`config.mk`:
```
export PLATFORM = asap7
export DESIGN_NAME = fpu_cmd_sequencer
export DESIGN_NICKNAME = d
export VERILOG_FILES = /design/src/rtl/fpu_pkg.sv /design/src/rtl/fpu_cmd_fifo.sv /design/src/rtl/fpu_cmd_sequencer.sv
export SDC_FILE = /design/constraint.sdc
export NUM_CORES = 1
export LEC_CHECK = 0
export BUFFER_PORTS_ARGS = -buffer_cell BUFx2_ASAP7_75t_R
export CELL_PAD_IN_SITES_DETAIL_PLACEMENT = 0
export CELL_PAD_IN_SITES_GLOBAL_PLACEMENT = 1
export CORE_UTILIZATION = 48
export CORNER = TC
export CTS_BUF_LIST = BUFx8_ASAP7_75t_R
export DETAILED_ROUTE_END_ITERATION = 6
export GPL_TIMING_DRIVEN = 0
export PLACE_DENSITY = 0.8
export SLEW_MARGIN = 20
export SYNTH_ARGS = -nofsm -noshare
export SYNTH_HDL_FRONTEND = slang
export SYNTH_HIERARCHICAL = 1
export SYNTH_MINIMUM_KEEP_SIZE = 0
export SYNTH_SLANG_ARGS = --single-unit
```
`constraint.sdc`:
```
# times in ps, capacitances in fF
create_clock -name clk -period 600 [get_ports clk]
set_clock_uncertainty 15 [all_clocks]
set_input_delay 30 -clock clk [delete_from_list [all_inputs] [get_ports clk]]
set_output_delay 30 -clock clk [all_outputs]
set_load 1 [all_outputs]
```
`src/rtl/fpu_pkg.sv`:
```
// rtl/fpu_pkg.sv - shared FPU op encodings, IEEE754 single field positions and constants
package fpu_pkg;

  localparam logic [1:0] OP_MULT = 2'd0;
  localparam logic [1:0] OP_DIV  = 2'd1;
  localparam logic [1:0] OP_ADD  = 2'd2;
  localparam logic [1:0] OP_SUB  = 2'd3;

  localparam int SIGN_BIT = 31;
  localparam int EXP_MSB  = 30;
  localparam int EXP_LSB  = 23;
  localparam int FRAC_MSB = 22;
  localparam int FRAC_LSB = 0;

  localparam logic [31:0] PZERO = 32'h0000_0000;
  localparam logic [31:0] NZERO = 32'h8000_0000;
  localparam logic [31:0] PINF  = 32'h7F80_0000;
  localparam logic [31:0] NINF  = 32'hFF80_0000;
  localparam logic [31:0] QNAN  = 32'h7FFF_FFFF;

endpackage

```
`src/rtl/fpu_cmd_fifo.sv`:
```
// rtl/fpu_cmd_fifo.sv - in-order command FIFO, registered occupancy, no fall-through or bypass
module fpu_cmd_fifo
  import fpu_pkg::*;
#(
  parameter int DEPTH = 4,
  parameter int W     = 70
) (
  input  logic         clk,
  input  logic         reset,
  input  logic         push,
  input  logic [W-1:0] din,
  input  logic         pop,
  output logic [W-1:0] dout,
  output logic         full,
  output logic         empty
);

  localparam int AW = $clog2(DEPTH);
  localparam int CW = AW + 1;

  logic [W-1:0]  mem [DEPTH];
  logic [AW-1:0] wr_ptr;
  logic [AW-1:0] rd_ptr;
  logic [CW-1:0] count;
  logic          do_push;
  logic          do_pop;

  assign full    = (count == CW'(DEPTH));
  assign empty   = (count == '0);
  assign do_push = push && !full;
  assign do_pop  = pop && !empty;
  assign dout    = mem[rd_ptr];

  always_ff @(posedge clk) begin
    if (do_push) begin
      mem[wr_ptr] <= din;
    end
  end

  // Pointers wrap naturally because DEPTH is a power of two.
  always_ff @(posedge clk) begin
    if (reset) begin
      wr_ptr <= '0;
      rd_ptr <= '0;
      count  <= '0;
    end else begin
      if (do_push) wr_ptr <= wr_ptr + AW'(1);
      if (do_pop)  rd_ptr <= rd_ptr + AW'(1);
      count <= count + CW'(do_push) - CW'(do_pop);
    end
  end

endmodule

```
`src/rtl/fpu_cmd_sequencer.sv`:
```
// rtl/fpu_cmd_sequencer.sv - queues FPU commands, drives go/done handshake, returns tagged results with timeout recovery
module fpu_cmd_sequencer
  import fpu_pkg::*;
#(
  parameter int DEPTH   = 4,
  parameter int TAG_W   = 4,
  parameter int TIMEOUT = 64
) (
  input  logic             clk,
  input  logic             reset,
  input  logic             cmd_valid,
  output logic             cmd_ready,
  input  logic [1:0]       cmd_op,
  input  logic [31:0]      cmd_a,
  input  logic [31:0]      cmd_b,
  input  logic [TAG_W-1:0] cmd_tag,
  output logic             res_valid,
  input  logic             res_ready,
  output logic [31:0]      res_d,
  output logic [TAG_W-1:0] res_tag,
  output logic             res_err,
  output logic             busy,
  output logic [31:0]      fpu_a,
  output logic [31:0]      fpu_b,
  output logic [1:0]       fpu_op,
  output logic             fpu_go,
  output logic             fpu_reset,
  input  logic [31:0]      fpu_d,
  input  logic             fpu_done
);

  localparam int EW = 66 + TAG_W;
  localparam int TW = $clog2(TIMEOUT) + 1;
  localparam logic [TW-1:0] TMAX = TW'(TIMEOUT - 1);

  typedef enum logic [2:0] {IDLE, ISSUE, ARM, WAIT, HOLD} state_t;

  state_t         state, state_n;
  logic [EW-1:0]  head;
  logic           fifo_full, fifo_empty;
  logic           pop, capture, abort, timer_run;
  logic [TW-1:0]  timer;
  logic [TAG_W-1:0] tag_r;

  assign cmd_ready = !fifo_full;
  assign fpu_go    = (state == ISSUE);
  assign res_valid = (state == HOLD);
  assign res_tag   = tag_r;
  assign busy      = (state != IDLE) || !fifo_empty;

  fpu_cmd_fifo #(.DEPTH(DEPTH), .W(EW)) u_fifo (
    .clk   (clk),
    .reset (reset),
    .push  (cmd_valid && cmd_ready),
    .din   ({cmd_op, cmd_a, cmd_b, cmd_tag}),
    .pop   (pop),
    .dout  (head),
    .full  (fifo_full),
    .empty (fifo_empty)
  );

  // ARM only moves on once done is seen low, so a done left over from the
  // previous operation can never be mistaken for this one's completion.
  always_comb begin
    state_n   = state;
    pop       = 1'b0;
    capture   = 1'b0;
    abort     = 1'b0;
    timer_run = 1'b0;
    case (state)
      IDLE: begin
        if (!fifo_empty) begin
          pop     = 1'b1;
          state_n = ISSUE;
        end
      end
      ISSUE: state_n = ARM;
      ARM: begin
        timer_run = 1'b1;
        if (timer == TMAX) begin
          abort   = 1'b1;
          state_n = HOLD;
        end else if (!fpu_done) begin
          state_n = WAIT;
        end
      end
      WAIT: begin
        timer_run = 1'b1;
        if (fpu_done) begin
          capture = 1'b1;
          state_n = HOLD;
        end else if (timer == TMAX) begin
          abort   = 1'b1;
          state_n = HOLD;
        end
      end
      HOLD: begin
        if (res_ready) state_n = IDLE;
      end
      default: state_n = IDLE;
    endcase
  end

  always_ff @(posedge clk) begin
    if (reset) begin
      state     <= IDLE;
      fpu_a     <= '0;
      fpu_b     <= '0;
      fpu_op    <= '0;
      tag_r     <= '0;
      timer     <= '0;
      res_d     <= '0;
      res_err   <= 1'b0;
      fpu_reset <= 1'b1;
    end else begin
      state     <= state_n;
      fpu_reset <= abort;
      if (pop) begin
        fpu_op <= head[EW-1 -: 2];
        fpu_a  <= head[EW-3 -: 32];
        fpu_b  <= head[TAG_W+31 -: 32];
        tag_r  <= head[TAG_W-1:0];
        timer  <= '0;
      end else if (timer_run) begin
        timer <= timer + TW'(1);
      end
      if (capture) begin
        res_d   <= fpu_d;
        res_err <= 1'b0;
      end else if (abort) begin
        res_d   <= QNAN;
        res_err <= 1'b1;
      end
    end
  end

endmodule

```
==> key figures, run 1 <==
Route
  – M3 wire len: between 3000 and 4000 um
  – DRT iter0 DRCs: 380
  – WL M2: 2540 um
  – Vias/cell: between 6 and 7
  – M4 wire len: around 560 um
  – Routed WL: between 6000 and 7000 um
  – DRC Markers: 0
  – Routed wire per std cell: 2.19 um
  – Via count: approximately 20,000
  – Drt first pass iters: 4
  – Routed Antenna Nets: 0

Power and ir drop
  – Power share of the sequential group: 0.409
  – Total power: between 4000 and 5000 uW
  – Int Pwr: approximately 2800 uW
  – Psw: 1340 uW
  – Clk pwr share: 0.154
  – P per Cell Area: about 13,000 nW/um^2
  – Switching portion of total power: 0.325
  – Logic gate share of total power: 0.437
  – Leakage dissipation: between 0.2 and 0.3 uW
  – Max VDD drop: between 3 and 4 mV

Placement
  – Post-DP HPWL: approximately 4200 um
  – IO Port Bufs: about 210
  – Setup WS pre-CTS: about 47 ps
  – GP Congestion: 0.556

Clock network
  – CTS buffer count: about 50
  – Setup Fix Bufs, Post-CTS: 0
  – CTS tree: done
  – Post-CTS sizing: 0
  – Max clock buf depth: 3
  – Hold bufs inserted after CTS: 420
  – Clk Latency, worst-skew pair: a little under 90 ps
  – Clock Sinks: just over 400
  – Clock Pin Slew Worst Setup and Hold Paths: 15 ps
  – Root buffer cell: BUFx8
  – H-tree Lvls: 2

Die
  – Area of the core: around 540 um^2
  – Die X-Extent: roughly 25 um
  – Die height: about 25 um
  – Initial Utilization: 0.486
  – # IOs: 215
  – Cell row count: 86
  – Die area: roughly 650 um^2

Setup path
  – Setup crit start kind: flop
  – Worst Path Max Fanout: 10
  – Element type at the critical path end: flop
  – Worst Path Required: between 600 and 700 ps
  – Critical path arrival: around 600 ps
  – Type of the worst setup path: flop to flop

Timing
  – Post-route setup slack: between 40 and 50 ps
  – RSZ-0062 raised after global routing: false
  – Worst slew margin: 0.665
  – Highest Clock Rate: about 1.8 GHz
  – Final hold vios: 0
  – Worst-Margin Slew: about 110 ps
  – Max Slew Vio Count: 0
  – Setup TNS: 0 ps
  – Post-route minimum period: ~550 ps
  – Hold_ws: about 4.2 ps
  – # setup viols final: 0
  – Tcrit/Tclk final: 0.919

Finish
  – Sequential cell area: roughly 120 um^2
  – FILL cells: ~2,800
  – Synth-to-layout area growth: 23.9%
  – Post-layout util: 0.602
  – Layout cell share with drive strength beyond 1: 0.430
  – Nets: roughly 2,800
  – Area occupied by multi-input gates: 118 um^2
  – Ant. Diodes: 0

Logic synthesis
  – Count of state elements after synthesis: a little over 400
  – Synth Net Count: 2,135
  – Syn. warnings: 33
  – Post-synth cell types: 30
  – Mapped Area: approximately 260 um^2
  – Sequential area share after synthesis: 0.446
  – Mean Syn Cell Area: 0.130 um^2
  – Syn Inst Count: just over 2,000

GRT
  – Largest net degree at the start of global routing: 13
  – First-pass GRT wire length: ~9800 um
  – GRT overflow: 0
  – Vias in the first global route: roughly 19,000
  – All-layer global routing usage: 0.118

Status
  – Outcome: completed

Worst hold path
  – Type of the worst min-delay path: input pin to flop

Job
  – Max_cap viols: 0
-- cells by family after synthesis --
kind of cell / share of synthesized area
fa+ha+maj: 0.000774
compound gates: 0.327
buf+inv: 0.109
simple gates: 0.113
xor+xnor: 0.00487
flops: 0.446
-- stage by stage --
| step | instances | cell area (um^2) |
|---|---|---|
| after floorplan | 2027 | 264 |
| after global placement | 2413 | 284 |
| after detailed placement | 2413 | 284 |
| after CTS | 2918 | 327 |
| after global routing | 2919 | 327 |
| final | 2919 | 327 |
-- sequential cells by signal (all words and copies together), names as in the netlist, 3 cells and up, named ones only --
register / flops
fpu_a: 32
fpu_b: 32
res_d: 32
res_tag: 4
state: 3
timer: 7
u_fifo/count: 3
u_fifo/mem: 280
-- worst paths after layout --
kind                         startpoint                          end  slack [ps]  cells past startpoint
max          u_fifo/count[1]$_SDFF_PP0_   u_fifo/count[2]$_SDFF_PP0_          48                     11
min reg2reg        res_err$_SDFFE_PP0P_         res_err$_SDFFE_PP0P_          46                      1
max reg2reg  u_fifo/count[1]$_SDFF_PP0_   u_fifo/count[2]$_SDFF_PP0_          48                     11
min                           cmd_a[15]  u_fifo/mem[3][51]$_DFFE_PP_           4                      5
-- power by group through the flow --
stage	clock network [uW]	registers, uW	logic (uW)
after floorplan	0	1690	1410
after global placement	0	1700	1660
after detailed placement	0	1710	1670
after CTS	636	1680	1790
after global routing	664	1700	1890
final	632	1680	1800
-- final cells by class --
type                    instances  area share
plain buffers                 167      0.0489
clock buffers                  61      0.0327
clock inverters                24     0.00339
inverters                     290      0.0389
multi-input cells            1167       0.360
flip-flops and latches        403       0.360
well taps                     172      0.0153
repair buffers                635       0.142
-- synthesized netlist by cell type, drive strengths merged --
library cell / n / area, um^2
AND2: 14 / 1.40
AND3: 13 / 1.14
AND4: 1 / 0.102
AO21: 492 / 45.1
AO32: 1 / 0.117
AOI21: 142 / 16.6
AOI211: 2 / 0.350
AOI221: 31 / 6.33
BUF: 167 / 16.0
DFFHQN: 403 / 118
FA: 1 / 0.204
INV: 290 / 12.7
NAND2: 79 / 6.97
NOR2: 219 / 19.2
OA21: 4 / 0.408
OA211: 146 / 17.0
OAI21: 3 / 0.350
OR2: 1 / 0.0875
OR3: 7 / 0.612
OR4: 1 / 0.102
OR5: 2 / 0.233
XNOR2: 5 / 0.802
XOR2: 3 / 0.481
-- cells in the final DEF (no fill, tap or decap), types with 3 or more instances in the layout --
cell type	instances
BUFx2	770
AOI221x1	31
AND2x2	12
NAND2x1	78
BUFx8	61
AOI21x1	142
BUFx6f	15
OAI21x1	3
AND3x1	13
INVx1	310
NOR2x1	219
XOR2x2	3
BUFx12f	14
XNOR2x2	5
OA21x2	4
BUFx3	3
OA211x2	146
OR3x1	7
INVx2	3
AO21x2	140
DFFHQNx1	403
AO21x1	352
-- critical path: stages (launching register included) --
cell,delay (ps)
DFFHQNx1,80
AND3x1,53
INVx1,53
NAND2x1,75
BUFx2,50
INVx1,29
XNOR2x2,36
NOR2x1,17
FAx1,33
XNOR2x2,42
XNOR2x2,28
AND2x2,19
-- routing by layer --
layer / vias up / share of wire / global-route usage
M3: 1059 / 0.49 / 0.242
M4: 194 / 0.087 / 0.0235
M7: - / 0 / 0
M2: 10918 / 0.40 / 0.279
M6: 0 / 0 / 0
M5: 2 / 0.028 / 0.0264
M1: 8089 / - / -
Note: power is estimated with default switching activity, not from simulation.
==> run 2, diff against run 1 <==
Clock period 600 ps to 602 ps, I/O delays scaled along.
==> key figures, run 2 (same netlist as run 1, synthesis figures left out) <==
Finish
  – FILL cells: between 2,000 and 3,000
  – Nets: between 2,000 and 3,000
  – Largest register FFs: 280
  – Most common cell after layout, fill and taps aside: BUFx2
  – Final Instance Area: around 330 um^2
  – Commonest non-fill, non-tap cells in the layout: BUFx2, DFFHQNx1, AO21x1, INVx1, NOR2x1
  – Synth-to-layout area growth: 23.9%
  – Reg with most FFs: u_fifo/mem
  – Ant. Diodes: 0
  – Final std cells w/o fill: roughly 2,900
  – Layout cell share with drive strength beyond 1: 0.430

Clock network
  – Clk Latency, worst-skew pair: a little under 90 ps
  – H-tree Lvls: 2
  – Setup Fix Bufs, Post-CTS: 0
  – Max clock buf depth: 3
  – Clock Pin Slew Worst Setup and Hold Paths: 15 ps
  – Clock Sinks: ~400
  – CTS buffer count: between 40 and 50
  – Root buffer cell: BUFx8
  – Post-CTS sizing: 0
  – CTS tree: done

Die
  – Cell row count: 86
  – Die area: between 600 and 700 um^2
  – Die height: between 20 and 30 um
  – Initial Utilization: 0.486
  – Die X-Extent: about 25 um
  – Area of the core: ~540 um^2
  – # IOs: 215

Route
  – Via count: between 20,000 and 25,000
  – Drt first pass iters: 4
  – Routed wire per std cell: around 2.2 um
  – Vias/cell: ~6.9
  – DRT iter0 DRCs: 345
  – Routed Antenna Nets: 0
  – DRC Markers: 0
  – Routed WL: 6380 um

Timing
  – Highest Clock Rate: between 1.5 and 2 GHz
  – Post-route minimum period: between 500 and 600 ps
  – Worst-Margin Slew: 108 ps
  – Hold_ws: ~4.5 ps
  – # setup viols final: 0
  – Max Slew Vio Count: 0
  – Final hold vios: 0
  – Post-route setup slack: 48.0 ps
  – Tcrit/Tclk final: 0.920
  – Setup TNS: 0 ps
  – RSZ-0062 raised after global routing: false
  – Worst slew margin: 0.662

Setup path
  – Element type at the critical path end: flop
  – Critical path arrival: approximately 610 ps
  – Setup crit start kind: flop
  – Worst Path Required: between 600 and 700 ps
  – Worst Path Max Fanout: 10
  – Type of the worst setup path: flop to flop

Placement
  – Placed cell area: roughly 280 um^2
  – Setup WS pre-CTS: 48.5 ps
  – Post-DP HPWL: approximately 4200 um
  – Cells after DPL: approximately 2,400
  – IO Port Bufs: around 210
  – GP Congestion: about 0.56

Power and ir drop
  – Int Pwr: between 2000 and 3000 uW
  – Logic gate share of total power: 0.437
  – Psw: between 1000 and 1500 uW
  – Max VDD drop: about 3.3 mV
  – Leakage dissipation: between 0.2 and 0.3 uW
  – P per Cell Area: approximately 13,000 nW/um^2
  – Clk pwr share: 0.154
  – Switching portion of total power: 0.325
  – Power share of the sequential group: 0.409

Status
  – Outcome: completed

GRT
  – All-layer global routing usage: 0.118
  – GRT overflow: 0
  – Vias in the first global route: roughly 19,000
  – Largest net degree at the start of global routing: 13
  – First-pass GRT wire length: about 9800 um

Worst hold path
  – Type of the worst min-delay path: input pin to flop

Job
  – Max_cap viols: 0
run 2: cell types whose count changed in the layout (fill, tap and decap cells not counted), sizes merged:
cell and delta:
BUF -1
run 2: power by group through the flow:
| stage | clock (uW) | sequential [uW] | combinational, uW |
|---|---|---|---|
| 2_1_floorplan | 0 | 1680 | 1410 |
| 3_3_place_gp | 0 | 1700 | 1650 |
| 3_5_place_dp | 0 | 1700 | 1660 |
| 4_1_cts | 634 | 1670 | 1790 |
| 5_1_grt | 662 | 1690 | 1880 |
| 6_report | 630 | 1670 | 1790 |
run 2: final cells by class:
type,count,area [um^2],area share
Sequential cell,403,118,0.360
Multi-Input combinational cell,1167,118,0.360
Timing Repair Buffer,634,46.2,0.141
Buffer,167,16.0,0.0489
Inverter,290,12.7,0.0389
Clock buffer,61,10.7,0.0327
Tap cell,172,5.02,0.0154
Clock inverter,24,1.11,0.00339
run 2: routing by layer:
metal  wire length [um]  up-vias  part of all wire  global-route usage
M2                 2530    10869              0.40               0.279
M7                    0        -                 0                   0
M4                  558      202             0.087              0.0235
M1                    -     8087                 -                   -
M3                 3100     1058              0.49               0.242
M6                    0        0                 0                   0
M5                  183        2             0.029              0.0264
run 2: stage by stage:
step / util / total power [uW]
floorplan: - / 3090
global placement: 0.524 / 3350
detailed placement: 0.524 / 3360
CTS: 0.602 / 4100
global route: 0.602 / 4240
finish: 0.602 / 4090
run 2: worst paths after layout:
path	start	to	slack (ps)	depth (start not counted)
min reg2reg	res_err$_SDFFE_PP0P_	res_err$_SDFFE_PP0P_	46	1
max reg2reg	u_fifo/count[1]$_SDFF_PP0_	u_fifo/count[2]$_SDFF_PP0_	48	11
max	u_fifo/count[1]$_SDFF_PP0_	u_fifo/count[2]$_SDFF_PP0_	48	11
min	cmd_a[15]	u_fifo/mem[3][51]$_DFFE_PP_	5	5
run 2: what timing repair did:
item | 4_1_cts | 5_1_grt
setup endpoints to repair | 0 | 0
endpoints found under the hold margin | 326 | 0
hold buffers | 420 | 0
run 2: worst max-delay path, cell delays in order (launching register included):
cell and delay [ps]:
DFFHQNx1 80, AND3x1 53, INVx1 54, NAND2x1 76, BUFx2 50, INVx1 29
XNOR2x2 36, NOR2x1 17, FAx1 33, XNOR2x2 42, XNOR2x2 28, AND2x2 19
==> run 3, diff against run 2 <==
Settings changed: PLACE_DENSITY 0.8 to 0.81, SYNTH_HIERARCHICAL 1 to unset, SYNTH_MINIMUM_KEEP_SIZE 0 to unset.
==> key figures, run 3 <==
Logic synthesis
  – Sequential area share after synthesis: 0.460
  – Mapped Area: between 200 and 300 um^2
  – Commonest cells post-synth: DFFHQNx1, INVx1, AO21x1
  – Count of state elements after synthesis: between 400 and 500
  – Syn. warnings: 1
  – Most area-consuming cells after synthesis: DFFHQNx1, OA211x2, AO21x1
  – Synth top area share: 0.460
  – Synth Net Count: around 2,100
  – Top FF cell, synth: DFFHQNx1
  – FFs w/ async S/R, synth: 0
  – Syn Inst Count: roughly 2,000
  – Count leader, synth: DFFHQNx1
  – Post-synth top area cell: DFFHQNx1
  – Mean Syn Cell Area: approximately 0.13 um^2
  – Post-synth cell types: 28

Power and ir drop
  – Max VDD drop: between 3 and 4 mV
  – Leakage dissipation: approximately 0.28 uW
  – P per Cell Area: roughly 12,000 nW/um^2

Clock network
  – H-tree Lvls: 2
  – Clock Pin Slew Worst Setup and Hold Paths: approximately 16 ps
  – Setup Fix Bufs, Post-CTS: 0
  – Root buffer cell: BUFx8
  – CTS buffer count: 49
  – Clk Latency, worst-skew pair: 87 ps
  – Max clock buf depth: 3
  – CTS tree: done
  – Clock Sinks: ~400

Die
  – Die area: ~630 um^2
  – Initial Utilization: 0.488
  – Area of the core: approximately 520 um^2
  – Die X-Extent: 25.0 um
  – Cell row count: 84
  – Die height: 25.0 um
  – # IOs: 215

Route
  – Vias/cell: between 7 and 8
  – Routed Antenna Nets: 0
  – Drt first pass iters: 4
  – DRC Markers: 0
  – Routed WL: 6510 um
  – Via count: between 20,000 and 25,000
  – DRT iter0 DRCs: between 400 and 500
  – Routed wire per std cell: ~2.2 um

Placement
  – Post-DP HPWL: approximately 4200 um
  – IO Port Bufs: ~210
  – Cells after DPL: between 2,000 and 2,500
  – GP Congestion: 0.564
  – Placed cell area: approximately 270 um^2

Timing
  – Worst slew margin: 0.612
  – RSZ-0062 raised after global routing: false
  – Max Slew Vio Count: 0
  – Final hold vios: 0
  – Setup TNS: 0 ps
  – Post-route minimum period: 393 ps
  – Tcrit/Tclk final: 0.654
  – Highest Clock Rate: 2.54 GHz
  – Worst-Margin Slew: 124 ps
  – # setup viols final: 0

Finish
  – Most common cell after layout, fill and taps aside: BUFx2
  – Reg with most FFs: u_fifo.mem
  – Post-layout util: 0.607
  – Layout cell share with drive strength beyond 1: 0.404
  – Largest register FFs: between 200 and 300
  – Final Instance Area: ~320 um^2
  – Synth-to-layout area growth: 24.4%
  – Nets: approximately 2,800
  – Ant. Diodes: 0
  – Commonest non-fill, non-tap cells in the layout: BUFx2, DFFHQNx1, INVx1, AO21x1, AND3x1
  – Final std cells w/o fill: ~2,900

GRT
  – First-pass GRT wire length: between 9000 and 10,000 um
  – Largest net degree at the start of global routing: 12
  – Vias in the first global route: slightly below 20,000
  – GRT overflow: 0
  – All-layer global routing usage: 0.124

Setup path
  – Worst-path cell chain: AND3x1, NOR2x1, BUFx2, NAND2x1, FAx1, XNOR2x2, XNOR2x2, AND2x2
  – CP Buf/Inv Count: 1
  – Setup crit start kind: flop
  – Element type at the critical path end: flop
  – CP dominant cell by count: XNOR2x2
  – Worst path max stage delay: 73 ps
  – Worst Path Required: roughly 660 ps
  – Worst Path Max Fanout: 10
  – Critical path arrival: approximately 450 ps
  – Type of the worst setup path: flop to flop
  – CP delay by family, top: simple AND/OR/NAND/NOR gates
  – Slowest CP cell: DFFHQNx1

Worst hold path
  – Type of the worst min-delay path: input pin to flop

Job
  – Max_cap viols: 0

Status
  – Outcome: completed
run 3: changes by cell type after synthesis, moves of 30 or more:
cell and change:
AND3x1 +210, AO21x1 -72, AO21x2 -140, AOI21x1 -70, BUFx2 +30, INVx1 +68
NAND2x1 +73, NOR2x1 -216, OA211x2 +70, OR3x1 +67
run 3: metrics by stage:
step	setup slack, ps	total power, uW	hold WS (ps)
6_report	209	3720	4.40
5_1_grt	193	3840	0.420
4_1_cts	204	3710	0.0315
3_5_place_dp	203	2990	42.7
3_3_place_gp	201	2970	42.5
2_1_floorplan	269	2720	23.3
run 3: path summary, 6_finish.rpt:
kind / startpoint / end / slack (ps) / cells past startpoint
worst max-delay path: u_fifo.count[1]$_SDFF_PP0_ / u_fifo.count[2]$_SDFF_PP0_ / 209 / 8
worst max register to register: u_fifo.count[1]$_SDFF_PP0_ / u_fifo.count[2]$_SDFF_PP0_ / 209 / 8
worst min register to register: res_err$_SDFFE_PP0P_ / res_err$_SDFFE_PP0P_ / 45 / 1
worst min-delay path: cmd_b[6] / u_fifo.mem[3][10]$_DFFE_PP_ / 4 / 5
run 3: where the power goes:
part / switching, uW / leakage [uW] / internal [uW]
Sequential: 160 / 0.0909 / 1380
Combinational: 741 / 0.173 / 799
Clock: 285 / 0.0156 / 354
run 3: final cells by class:
class	count	area, um^2
buffer	175	13.1
inverter	357	15.6
multi-input combinational	1089	109
tap	168	4.90
clock inverter	23	1.11
sequential	401	117
clock buffer	62	10.8
timing repair buffer	619	45.1
fill	2830	204
run 3: worst register-to-register path: stages, from the launching register on:
cell	delay, ps
DFFHQNx1	73
AND3x1	42
NOR2x1	66
BUFx2	55
NAND2x1	18
FAx1	26
XNOR2x2	41
XNOR2x2	28
AND2x2	19
run 3: kinds of logic after synthesis:
group                      count (synthesis)  share of synthesized area
adders and majority gates                  1                   0.000803
AOI/OAI and AO/OA                        611                      0.260
xor gates and xnor gates                   5                    0.00315
buffers and inverters                    532                      0.113
and+or+nand+nor                          472                      0.163
DFF                                      401                      0.460
run 3: repair_timing:
item,4_1_cts,5_1_grt
gates resized for setup,0,0
endpoints found under the setup margin,0,0
hold buffers,405,1
hold endpoints to repair,319,1
run 3: per-layer routing:
metal	wire, um	vias up	global-route usage
M7	0	-	0
M1	-	8116	-
M5	223	0	0.0306
M2	2550	11016	0.286
M6	0	0	0
M3	3160	1164	0.257
M4	576	222	0.0288
